$ cat src/rtl/ema_ctrl.sv
// ema_ctrl: exponential moving average sequencer in Q1.15.
// Computes y[n] = alpha*x[n] + (1-alpha)*y[n-1] by driving an external
// two-mode ALU (ADD/MULT, one-register latency): two MULTs, then one ADD,
// then saturates the sum into the held output y.
module ema_ctrl #(
    parameter int Win  = 16,
    parameter int Wout = 32
) (
    input  logic                   clk,
    input  logic                   rst,
    input  logic signed [Win-1:0]  sample_i,
    input  logic signed [Win:0]    alpha_i,
    input  logic                   valid_i,
    output logic                   ready_o,
    output logic signed [Win-1:0]  alu_op1_o,
    output logic signed [Win:0]    alu_op2_o,
    output logic [1:0]             alu_mode_o,
    output logic                   alu_valid_o,
    input  logic signed [Wout-1:0] alu_res_i,
    input  logic                   alu_valid_i,
    output logic signed [Win-1:0]  y_o,
    output logic                   valid_o,
    output logic                   err_o
);

    // 1.0 in Q1.15, carried in the Win+1 bit coefficient width
    localparam logic signed [Win:0]    ONE    = {2'b01, {(Win-1){1'b0}}};
    localparam logic signed [Wout-1:0] SAT_HI = Wout'((1 <<< (Win-1)) - 1);
    localparam logic signed [Wout-1:0] SAT_LO = -SAT_HI - 1;

    localparam logic [1:0] MODE_IDLE = 2'd0;
    localparam logic [1:0] MODE_ADD  = 2'd1;
    localparam logic [1:0] MODE_MULT = 2'd2;

    typedef enum logic [2:0] {
        S_IDLE,
        S_MA,
        S_MB,
        S_WB,
        S_ADD,
        S_WADD
    } state_t;

    state_t state, state_n;

    logic                  first_r;
    logic                  err_r;
    logic                  valid_r;
    logic signed [Win-1:0] y_r;
    logic signed [Win-1:0] x_r;
    logic signed [Win:0]   a_r;
    logic signed [Win:0]   b_r;
    logic signed [Win-1:0] p1_r;
    logic signed [Win-1:0] p2_r;

    logic                  accept;
    logic                  capture;
    logic signed [Win:0]   a_sel;

    // Limit the coefficient to [0, 1.0]
    function automatic logic signed [Win:0] clamp_alpha(input logic signed [Win:0] a);
        if (a < 0)
            return '0;
        else if (a > ONE)
            return ONE;
        else
            return a;
    endfunction

    // Q2.30 product back to Q1.15 by truncation (arithmetic shift by Win-1)
    function automatic logic signed [Win-1:0] rescale(input logic signed [Wout-1:0] r);
        return r[2*Win-2:Win-1];
    endfunction

    // Clip a full-width ALU sum into the signed Win-bit range
    function automatic logic signed [Win-1:0] saturate(input logic signed [Wout-1:0] r);
        if (r > SAT_HI)
            return SAT_HI[Win-1:0];
        else if (r < SAT_LO)
            return SAT_LO[Win-1:0];
        else
            return r[Win-1:0];
    endfunction

    assign accept  = (state == S_IDLE) && valid_i;
    assign capture = (state == S_MB) || (state == S_WB) || (state == S_WADD);
    // First sample after reset bypasses smoothing so y starts at x exactly
    assign a_sel   = first_r ? ONE : clamp_alpha(alpha_i);

    // Control state, output history and sticky error; all cleared by rst
    always_ff @(posedge clk) begin
        if (rst) begin
            state   <= S_IDLE;
            first_r <= 1'b1;
            err_r   <= 1'b0;
            valid_r <= 1'b0;
            y_r     <= '0;
        end else begin
            state   <= state_n;
            valid_r <= (state == S_WADD);
            if (accept)
                first_r <= 1'b0;
            if (capture && !alu_valid_i)
                err_r <= 1'b1;
            if (state == S_WADD)
                y_r <= saturate(alu_res_i);
        end
    end

    // Operand latches and partial products; qualified by state, no reset needed
    always_ff @(posedge clk) begin
        if (accept) begin
            x_r <= sample_i;
            a_r <= a_sel;
            b_r <= ONE - a_sel;
        end
        if (state == S_MB)
            p1_r <= rescale(alu_res_i);
        if (state == S_WB)
            p2_r <= rescale(alu_res_i);
    end

    // Next-state sequencing and ALU command decode
    always_comb begin
        state_n     = state;
        ready_o     = 1'b0;
        alu_op1_o   = '0;
        alu_op2_o   = '0;
        alu_mode_o  = MODE_IDLE;
        alu_valid_o = 1'b0;
        case (state)
            S_IDLE: begin
                ready_o = 1'b1;
                if (valid_i)
                    state_n = S_MA;
            end
            S_MA: begin
                alu_op1_o   = x_r;
                alu_op2_o   = a_r;
                alu_mode_o  = MODE_MULT;
                alu_valid_o = 1'b1;
                state_n     = S_MB;
            end
            S_MB: begin
                alu_op1_o   = y_r;
                alu_op2_o   = b_r;
                alu_mode_o  = MODE_MULT;
                alu_valid_o = 1'b1;
                state_n     = S_WB;
            end
            S_WB: begin
                state_n = S_ADD;
            end
            S_ADD: begin
                alu_op1_o   = p1_r;
                alu_op2_o   = {p2_r[Win-1], p2_r};
                alu_mode_o  = MODE_ADD;
                alu_valid_o = 1'b1;
                state_n     = S_WADD;
            end
            S_WADD: begin
                state_n = S_IDLE;
            end
            default: begin
                state_n = S_IDLE;
            end
        endcase
    end

    assign y_o     = y_r;
    assign valid_o = valid_r;
    assign err_o   = err_r;

endmodule

$ cat config.mk
export PLATFORM = ihp-sg13g2
export DESIGN_NAME = ema_ctrl
export DESIGN_NICKNAME = d
export VERILOG_FILES = /design/src/rtl/ema_ctrl.sv
export SDC_FILE = /design/constraint.sdc
export NUM_CORES = 1
export LEC_CHECK = 0
export BUFFER_PORTS_ARGS = -buffer_cell sg13g2_buf_4
export CORE_MARGIN = 20
export CORE_UTILIZATION = 50
export DETAILED_ROUTE_END_ITERATION = 7
export PLACE_DENSITY = 0.85
export SETUP_SLACK_MARGIN = 0.5
export SLEW_MARGIN = 20
export SYNTH_ARGS = -nofsm -noshare
export SYNTH_HDL_FRONTEND = slang
export SYNTH_SLANG_ARGS = --single-unit
export TNS_END_PERCENT = 20
$ cat constraint.sdc
create_clock -name clk -period 2.8 [get_ports clk]
set_input_delay 0.14 -clock clk [delete_from_list [all_inputs] [get_ports clk]]
set_output_delay 0.14 -clock clk [all_outputs]
set_load 0.1 [all_outputs]
==> impl_metrics.ini, run 1 <==
[run_status]
outcome = complete, but fails checks
violations = fanout limit

[worst_setup_path]
critPathKind = reg2out
worstReg2RegStart = state[0]$_SDFFE_PP0P_
worstPathRequired_ns = 2.66
slowest_stage = nor2b_1
critical_path.max_fanout = 8
critPathLaunch = state[1]$_SDFFE_PP0P_
cp.arrival_ns = 1.82
critPathLaunchType = flop
slowest_delay_ns = 0.23
path_cells = buf_1, nor2b_1, buf_1, buf_1, a22oi_1, o21ai_1, buf_4
cp-end-kind = output port
crit_top_cell = buf_1

[drt]
drt-total-wl_um = 22400
postRouteAntennaNets = 0
wl_per_cell_um = 28.0
dr.pass1.iters = 4
drt_iter0_drc = 287
avgViaCountPerCell = 5.80
drc = 0
vias = 4637

[clock_network]
clock_path_buffers = 2
cts_tree = built
htree_levels = 4
cts.sinks = 101
cts_root_buffer = buf_4
clkTransAtPathRegs_ns = 0.04
cts_buffers = 17
clkLatencyLatePin_ns = 0.34
cts_resized = 0
cts_setup_buffers = 0

[finish]
syn2layout_area_growth_pct = 40.3
multi_input_area_mm2 = 0.00359
drive_above_1_share = 0.184
n_antenna_cell = 0
final_util = 0.737
nets = 859
regArea_mm2 = 0.00495
nFillCells = 717

[pwr]
leakagePower_nw = 392
peakVddDrop_mv = 3.63
power_density_mw_per_mm2 = 304

[timing]
hold_slack_ns = 0.0253
relSlewSlack = 0.842
finalMaxSlewViolations = 0
fanout_violations = 1
setup_viol = 0
fmaxAchievable_ghz = 0.510
period_needed_ns = 1.96
period_share = 0.701
tightest_slew_ns = 0.396
setup_tns_ns = 0
rsz0062_at_grt = no
hold_viol_final = 0
fin_worst_skew_ns = 0.00316

[synthesis]
yosys.area.top_type = dfrbpq_1
yosysSeqAreaShare = 0.548
synth_cells = 500
avgSynthCellArea_um2 = 18.1
synthesis.area_mm2 = 0.00904
synth_top_area_frac = 0.548
synth_flop_cell = dfrbpq_1
synth_cell_types = 33
synth.top_cells.by_area = dfrbpq_1 55%, mux2_1 9.6%, o21ai_1 7.4%, nand2_1 7.1%, a22oi_1 4.2%
ys.warnings.count = 1
synth.ff_latch_count = 101

[floorplan]
rows = 34
start_util = 0.525
die_h_um = 174
taps = 0
io_pins = 124
die_area_mm2 = 0.0304
core_mm2 = 0.0172
die_x_um = 174

[placed_design]
dp_hpwl_um = 17400
numPortBuffers = 123
gp_congestion = 0.562

[grt]
overflow = 0
first_global_vias = 4703
antenna_found_initial = 0
grt_usage = 0.0974
grt_max_degree = 17
grt_pass1_wl_um = 33400

[run]
drv_cap = 0

[hold_path]
min-delay-start = alpha_i[15]
hold_path_class = in2reg
[per-layer routing]
layer | track usage | wire (um) | up-vias
Metal5 | 0 | 21 | -
Metal4 | 0.00339 | 1040 | 4
Metal3 | 0.140 | 9230 | 166
Metal2 | 0.261 | 12100 | 2145
Metal1 | - | - | 2322
[timing repair]
| action | in CTS | in global routing |
|---|---|---|
| setup endpoints to repair | 0 | 0 |
| hold endpoints to repair | 38 | 17 |
| hold buffers | 38 | 11 |
[synthesized netlist by cell type (2+ instances only)]
master	n
a21o_1	2
a21oi_1	23
a221oi_1	2
a22oi_1	35
and2_1	4
buf_1	24
buf_2	10
buf_4	4
buf_8	2
dfrbpq_1	101
inv_1	14
mux2_1	48
nand2_1	89
nand2b_1	2
nand3_1	9
nand3b_1	3
nand4_1	6
nor2_1	9
nor2b_1	5
nor3_1	5
nor3_2	2
nor4_1	6
nor4_2	2
o21ai_1	74
or2_1	3
or3_1	3
xnor2_1	4
xor2_1	4
[logic make-up after synthesis]
family	share of synthesized area
compound gates	0.147
xor+xnor	0.0129
buf+inv	0.0544
flops	0.548
mux	0.0964
other cells	0.000803
simple gates	0.141
[sequential cells by signal, indices dropped and copies added, names as in the netlist]
register  flops
p2_r         16
y_o          16
a_r          15
valid_o       1
p1_r         16
b_r          16
first_r       1
err_o         1
x_r          16
state         3
[final timing paths]
check / endpoint / slack, ns / depth (start not counted)
max reg2reg: y_o[4]$_SDFFE_PP0P_ / 1.24 / 6
max: alu_op2_o[8] / 0.84 / 7
min: b_r[11]$_DFFE_PP_ / 0.03 / 3
min reg2reg: a_r[5]$_DFFE_PP_ / 0.29 / 2
[through the flow]
stage	cells	area, um2	worst slack (ns)	power [mW]
after global placement	722	11400	1.26	2.99
final	799	12700	0.838	3.85
after floorplan	600	9760	1.18	2.80
after detailed placement	722	11400	1.19	3.01
after global routing	799	12700	0.679	3.97
after CTS	788	12500	0.824	3.85
[report_power, final]
group          switching, mW  total [mW]  internal [mW]
combinational          0.344       0.634          0.289
sequential             0.106        2.41           2.31
clock                  0.358       0.802          0.443
total                  0.809        3.85           3.04
[cells in the final DEF (no fill, tap or decap), types with 3 or more instances in the layout]
cell type / count
nand2_1: 89
dlygate4sd3_1: 49
buf_4: 124
nor2_1: 9
nor2b_1: 5
nand4_1: 6
xor2_1: 4
tiehi: 101
and2_1: 4
a21oi_1: 23
a22oi_1: 35
nand3_1: 9
or2_1: 3
nor3_1: 5
buf_1: 39
xnor2_1: 4
dfrbpq_1: 101
mux2_1: 48
buf_8: 16
nor4_1: 6
or3_1: 3
nand3b_1: 3
o21ai_1: 74
inv_1: 25
[layout make-up]
class                           count  share of cell area
Clock inverter                     11             0.00472
Inverter                           14             0.00601
Tie cell                          101              0.0578
Sequential cell                   101               0.390
Multi-Input combinational cell    343               0.283
Timing Repair Buffer              212               0.227
Clock buffer                       17              0.0309
[critical path, delay by kind of cell, from the launching register on]
kind / cells / cell delay (ns)
simple gates: 1 / 0.23
flops: 1 / 0.20
buf+inv: 4 / 0.79
compound gates: 2 / 0.27
Note: power is estimated with default switching activity, not from simulation.
==> run 2, diff against run 1 <==
--- a/config.mk
+++ b/config.mk
@@ -7,9 +7,9 @@
 export LEC_CHECK = 0
 export BUFFER_PORTS_ARGS = -buffer_cell sg13g2_buf_4
 export CORE_MARGIN = 20
-export CORE_UTILIZATION = 50
+export CORE_UTILIZATION = 49
 export DETAILED_ROUTE_END_ITERATION = 7
-export PLACE_DENSITY = 0.85
+export PLACE_DENSITY = 0.87
 export SETUP_SLACK_MARGIN = 0.5
 export SLEW_MARGIN = 20
 export SYNTH_ARGS = -nofsm -noshare
==> constraint.sdc (replaced) <==
create_clock -name clk -period 1.6 [get_ports clk]
set_input_delay 0.08 -clock clk [delete_from_list [all_inputs] [get_ports clk]]
set_output_delay 0.08 -clock clk [all_outputs]
set_load 0.1 [all_outputs]
==> run 2 against run 1 <==
The flow still finishes with violations (fanout limit). Hold slack lost 0.0094 ns. Sequential share of layout area down 4.3 points. First-iteration DRC count increased by 110%. Flip-flop and latch count unchanged. Via count rose by 24%. Cell count increased by 9.4%. Worst setup slack worse by 0.74 ns. Critical path depth decreased by 1. Critical path type unchanged.
==> impl_metrics.ini, run 2 (synthesis results as in run 1) <==
[worst_setup_path]
r2r_setup_slack_ns = 0.13
critPathKind = reg2out
worst-path-buf-inv = 3
cp-end-kind = output port
slowest_stage = o21ai_1
worstReg2RegStart = state[0]$_SDFFE_PP0P_
critPathLaunch = state[0]$_SDFFE_PP0P_
worstPathRequired_ns = 1.52
path_cells = nor2b_2, buf_8, buf_1, a22oi_1, o21ai_1, buf_8
cp.arrival_ns = 1.42
reg2reg_depth = 13
critPathLaunchType = flop
slowest_delay_ns = 0.22
worstSetupEndpoint = alu_op1_o[1]
crit_cells = 6
critical_path.max_fanout = 6
crit_family = buffers and inverters
r2r_end = state[1]$_SDFFE_PP0P_
crit_top_cell = buf_8

[floorplan]
die_x_um = 176
die_h_um = 176
start_util = 0.505
io_pins = 124
core_mm2 = 0.0179
die_area_mm2 = 0.0309
rows = 35
taps = 0

[placed_design]
numPortBuffers = 123
gp_congestion = 0.583
place_inst = 732
placed_cell_area_mm2 = 0.0115
post-place-ws_ns = 0.213
dp_hpwl_um = 17700

[clock_network]
cts_tree = built
clkLatencyLatePin_ns = 0.34
htree_levels = 4
cts_root_buffer = buf_4
clkTransAtPathRegs_ns = 0.04
cts.sinks = 101
cts_buffers = 17
clock_path_buffers = 2

[timing]
setup_viol = 0
relSlewSlack = 0.805
finalMaxSlewViolations = 0
tightest_slew_ns = 0.488
fanout_violations = 1
rsz0062_at_grt = yes
fmaxAchievable_ghz = 0.667
hold_viol_final = 0
setup_slack_ns = 0.101
setup_tns_ns = 0
period_share = 0.937
fin_worst_skew_ns = 0.00641
period_needed_ns = 1.50
hold_slack_ns = 0.0159

[run_status]
outcome = complete, but fails checks
violations = fanout limit

[finish]
syn2layout_area_growth_pct = 57.7
drive_above_1_share = 0.230
final_util = 0.796
final_area_mm2 = 0.0142
fin_cells = 874
final_common_cell = tiehi
final_cell_mix = 101 x tiehi, 98 x dfrbpq_1, 98 x buf_4
nets = 934
n_antenna_cell = 0

[grt]
first_global_vias = 5364
antenna_found_initial = 0
grt_pass1_wl_um = 41700
grt_usage = 0.121
grt_max_degree = 17
overflow = 0

[drt]
avgViaCountPerCell = 6.56
dr.pass1.iters = 5
drc = 0
drt_iter0_drc = 602
postRouteAntennaNets = 0
drt-total-wl_um = 30900
wl_per_cell_um = 35.3
vias = 5733

[pwr]
peakVddDrop_mv = 7.08
leakagePower_nw = 405
total_power_mw = 7.20
power_density_mw_per_mm2 = 505

[hold_path]
hold_path_class = in2reg

[run]
drv_cap = 0
==> run 2: cell count changes in the layout (fill, tap and decap cells not counted), moves of 2 or more <==
cell / before / now
inv_1: 25 / 23
buf_4: 124 / 98
buf_1: 39 / 50
nor2b_2: 0 / 2
dlygate4sd3_1: 49 / 71
buf_16: 0 / 2
inv_2: 0 / 2
nor2b_1: 5 / 3
buf_8: 16 / 70
buf_2: 1 / 13
dfrbpq_2: 0 / 3
dfrbpq_1: 101 / 98
==> run 2: per-layer routing <==
metal / track usage / up-vias / routed length [um]
Metal1: - / 2485 / -
Metal2: 0.327 / 2778 / 14900
Metal3: 0.164 / 466 / 11800
Metal4: 0.0161 / 4 / 4230
Metal5: 0 / - / 26
==> run 2: cell type report <==
type	count	area [um2]
Clock buffer	17	392
Clock inverter	11	59.9
Fill cell	549	3660
Inverter	14	79.8
Multi-Input combinational cell	343	3620
Sequential cell	101	4950
Tie cell	101	733
Timing Repair Buffer	287	4410
==> run 2: what timing repair did <==
action | CTS | global route
hold buffers | 68 | 3
setup endpoints to repair | 113 | 130
resized for setup | 80 | 37
hold endpoints to repair | 91 | 2
setup buffers | 26 | 17
pin swaps | 14 | 24
==> run 2: worst min path at each step <==
| stage | slack, ns | cells past startpoint | startpoint | end |
|---|---|---|---|---|
| global placement | 0.26 | 2 | rst | y_o[15]$_SDFFE_PP0P_ |
| detailed placement | 0.26 | 2 | rst | y_o[15]$_SDFFE_PP0P_ |
| floorplan | 0.14 | 1 | rst | state[0]$_SDFFE_PP0P_ |
| finish | 0.02 | 4 | alpha_i[4] | b_r[4]$_DFFE_PP_ |
| CTS | 0.002 | 3 | alpha_i[8] | b_r[8]$_DFFE_PP_ |
| global route | 0.001 | 4 | alpha_i[4] | b_r[4]$_DFFE_PP_ |
==> run 2: worst register-to-register path, stage delays in order (launching register included) <==
cell and delay [ns]:
dfrbpq_2 0.19, nor2b_2 0.19, buf_1 0.12, inv_2 0.04
a21oi_2 0.12, buf_1 0.10, buf_1 0.07, buf_1 0.06
buf_2 0.08, buf_8 0.07, buf_1 0.06, buf_1 0.06
buf_1 0.09, nor2b_1 0.11
==> run 2: power breakdown <==
group	total [mW]	switching, mW	internal, mW
Clock	1.49	0.710	0.777
Sequential	4.27	0.232	4.04
Combinational	1.44	0.720	0.723
Total	7.20	1.66	5.54
==> run 3, diff against run 2 <==
--- a/config.mk
+++ b/config.mk
@@ -5,6 +5,7 @@
 export SDC_FILE = /design/constraint.sdc
 export NUM_CORES = 1
 export LEC_CHECK = 0
+export ABC_CLOCK_PERIOD_IN_PS = 1300
 export BUFFER_PORTS_ARGS = -buffer_cell sg13g2_buf_4
 export CORE_MARGIN = 20
 export CORE_UTILIZATION = 49
==> constraint.sdc (replaced) <==
create_clock -name clk -period 1.3 [get_ports clk]
set_input_delay 0.065 -clock clk [delete_from_list [all_inputs] [get_ports clk]]
set_output_delay 0.065 -clock clk [all_outputs]
set_load 0.1 [all_outputs]
==> run 3 against run 2 <==
Register-to-register slack got worse by 0.17 ns. Combinational power rose by 35%. Largest cell class unchanged. Non-clock buffer count fell by 12. Cell area rose by 3.9%. Global-route usage rose by 0.39 points. Clock skew rose by 0.0027 ns. First-iteration DRC count fell by 19%. Critical path depth rose by 2. The run ends with fanout limit, setup timing unresolved.
==> impl_metrics.ini, run 3 (synthesis results as in run 1) <==
[drt]
drt_iter0_drc = 490
postRouteAntennaNets = 0
wl_per_cell_um = 34.8
vias = 5524
avgViaCountPerCell = 6.41
drt-total-wl_um = 30000
dr.pass1.iters = 4
drc = 0

[clock_network]
cts_root_buffer = buf_4
htree_levels = 4
clkTransAtPathRegs_ns = 0.04
clkLatencyLatePin_ns = 0.35
cts.sinks = 101
cts_buffers = 17
cts_tree = built
clock_path_buffers = 2

[pwr]
peakVddDrop_mv = 22.5
switchingPower_mw = 2.05
total_power_mw = 9.01
power_density_mw_per_mm2 = 608
seq_power_share = 0.583
clock_power_share = 0.202
leakagePower_nw = 393
switching_share = 0.228
p_int_mw = 6.96
p_comb_frac = 0.215

[finish]
drive_above_1_share = 0.284
nets = 922
final_cell_mix = 101 x tiehi, 98 x dfrbpq_1, 89 x buf_4
final_area_mm2 = 0.0148
syn2layout_area_growth_pct = 63.9
fin_cells = 862
n_antenna_cell = 0
final_common_cell = tiehi

[worst_setup_path]
slowest_stage = dfrbpq_2
path_cells = nor2b_2, buf_8, buf_8, inv_4, a21oi_2, a22oi_1, inv_1, buf_8
critPathKind = reg2out
crit_family = buffers and inverters
slowest_delay_ns = 0.20
worst-path-buf-inv = 5
cp-end-kind = output port
crit_top_cell = buf_8
cp.arrival_ns = 1.39
critical_path.max_fanout = 6
critPathLaunchType = flop
worstPathRequired_ns = 1.24

[floorplan]
core_mm2 = 0.0179
die_h_um = 176
die_area_mm2 = 0.0309
io_pins = 124
taps = 0
rows = 35
start_util = 0.505
die_x_um = 176

[grt]
first_global_vias = 5413
grt_usage = 0.125
grt_max_degree = 17
grt_pass1_wl_um = 42700
antenna_found_initial = 0
overflow = 0

[timing]
period_share = 1.12
finalMaxSlewViolations = 0
period_needed_ns = 1.45
fanout_violations = 1
fin_worst_skew_ns = 0.00915
rsz0062_at_grt = yes
fmaxAchievable_ghz = 0.688
tightest_slew_ns = 0.392
hold_viol_final = 0
setup_slack_ns = -0.154
setup_viol = 37
relSlewSlack = 0.844
hold_slack_ns = 0.0228

[placed_design]
dp_hpwl_um = 17400
place_inst = 742
placed_cell_area_mm2 = 0.0116
gp_congestion = 0.573
numPortBuffers = 123

[hold_path]
hold_path_class = in2reg

[run_status]
violations = fanout limit, setup timing
outcome = complete, but fails checks

[run]
drv_cap = 0
[run 3: layout make-up]
cell class | count | area, um2
flip-flops and latches | 101 | 4950
repair buffers | 275 | 4900
multi-input cells | 343 | 3690
fillers | 495 | 3100
tie cells | 101 | 733
clock buffers | 17 | 392
inverters | 14 | 85.3
clock inverters | 11 | 59.9
[run 3: final timing paths]
kind,slack [ns],startpoint,cells after the start,end
worst max-delay path,-0.15,state[0]$_SDFFE_PP0P_,8,alu_op2_o[0]
worst max register to register,-0.04,state[0]$_SDFFE_PP0P_,9,b_r[5]$_DFFE_PP_
worst min register to register,0.29,b_r[4]$_DFFE_PP_,2,b_r[4]$_DFFE_PP_
worst min-delay path,0.02,alpha_i[3],4,b_r[4]$_DFFE_PP_
[run 3: power by group through the flow]
stage / clock [mW] / combinational, mW / sequential [mW]
after floorplan: 0 / 0.932 / 5.15
after global placement: 0 / 1.25 / 5.22
after detailed placement: 0 / 1.28 / 5.24
after CTS: 1.76 / 1.80 / 5.20
after global routing: 1.93 / 2.02 / 5.28
final: 1.82 / 1.94 / 5.25
[run 3: through the flow]
| step | utilization | setup TNS (ns) | worst slack [ns] |
|---|---|---|---|
| 6_report | 0.827 | -3.62 | -0.154 |
| 5_1_grt | 0.827 | -6.14 | -0.226 |
| 4_1_cts | 0.814 | -1.48 | -0.0827 |
| 3_5_place_dp | 0.649 | 0 | 0.0476 |
| 3_3_place_gp | 0.649 | 0 | 0.131 |
| 2_1_floorplan | - | -11.25 | -0.164 |
[run 3: routing by layer]
layer | global-route usage | wire length (um) | vias up
Metal5 | 0 | 20 | -
Metal2 | 0.345 | 15500 | 2645
Metal1 | - | - | 2462
Metal3 | 0.167 | 11400 | 413
Metal4 | 0.0132 | 3090 | 4
[run 3: worst min-delay path: stages]
cell	delay [ns]
buf_4	0.08
o21ai_1	0.07
nand3b_1	0.05
o21ai_1	0.06
[run 3: what timing repair did]
| item | 4_1_cts | 5_1_grt |
|---|---|---|
| hold buffers | 68 | 1 |
| gates resized for setup | 167 | 23 |
| endpoints found under the hold margin | 98 | 1 |
| setup endpoints to repair | 153 | 155 |
| pin swaps | 43 | 31 |
| setup buffers | 19 | 4 |
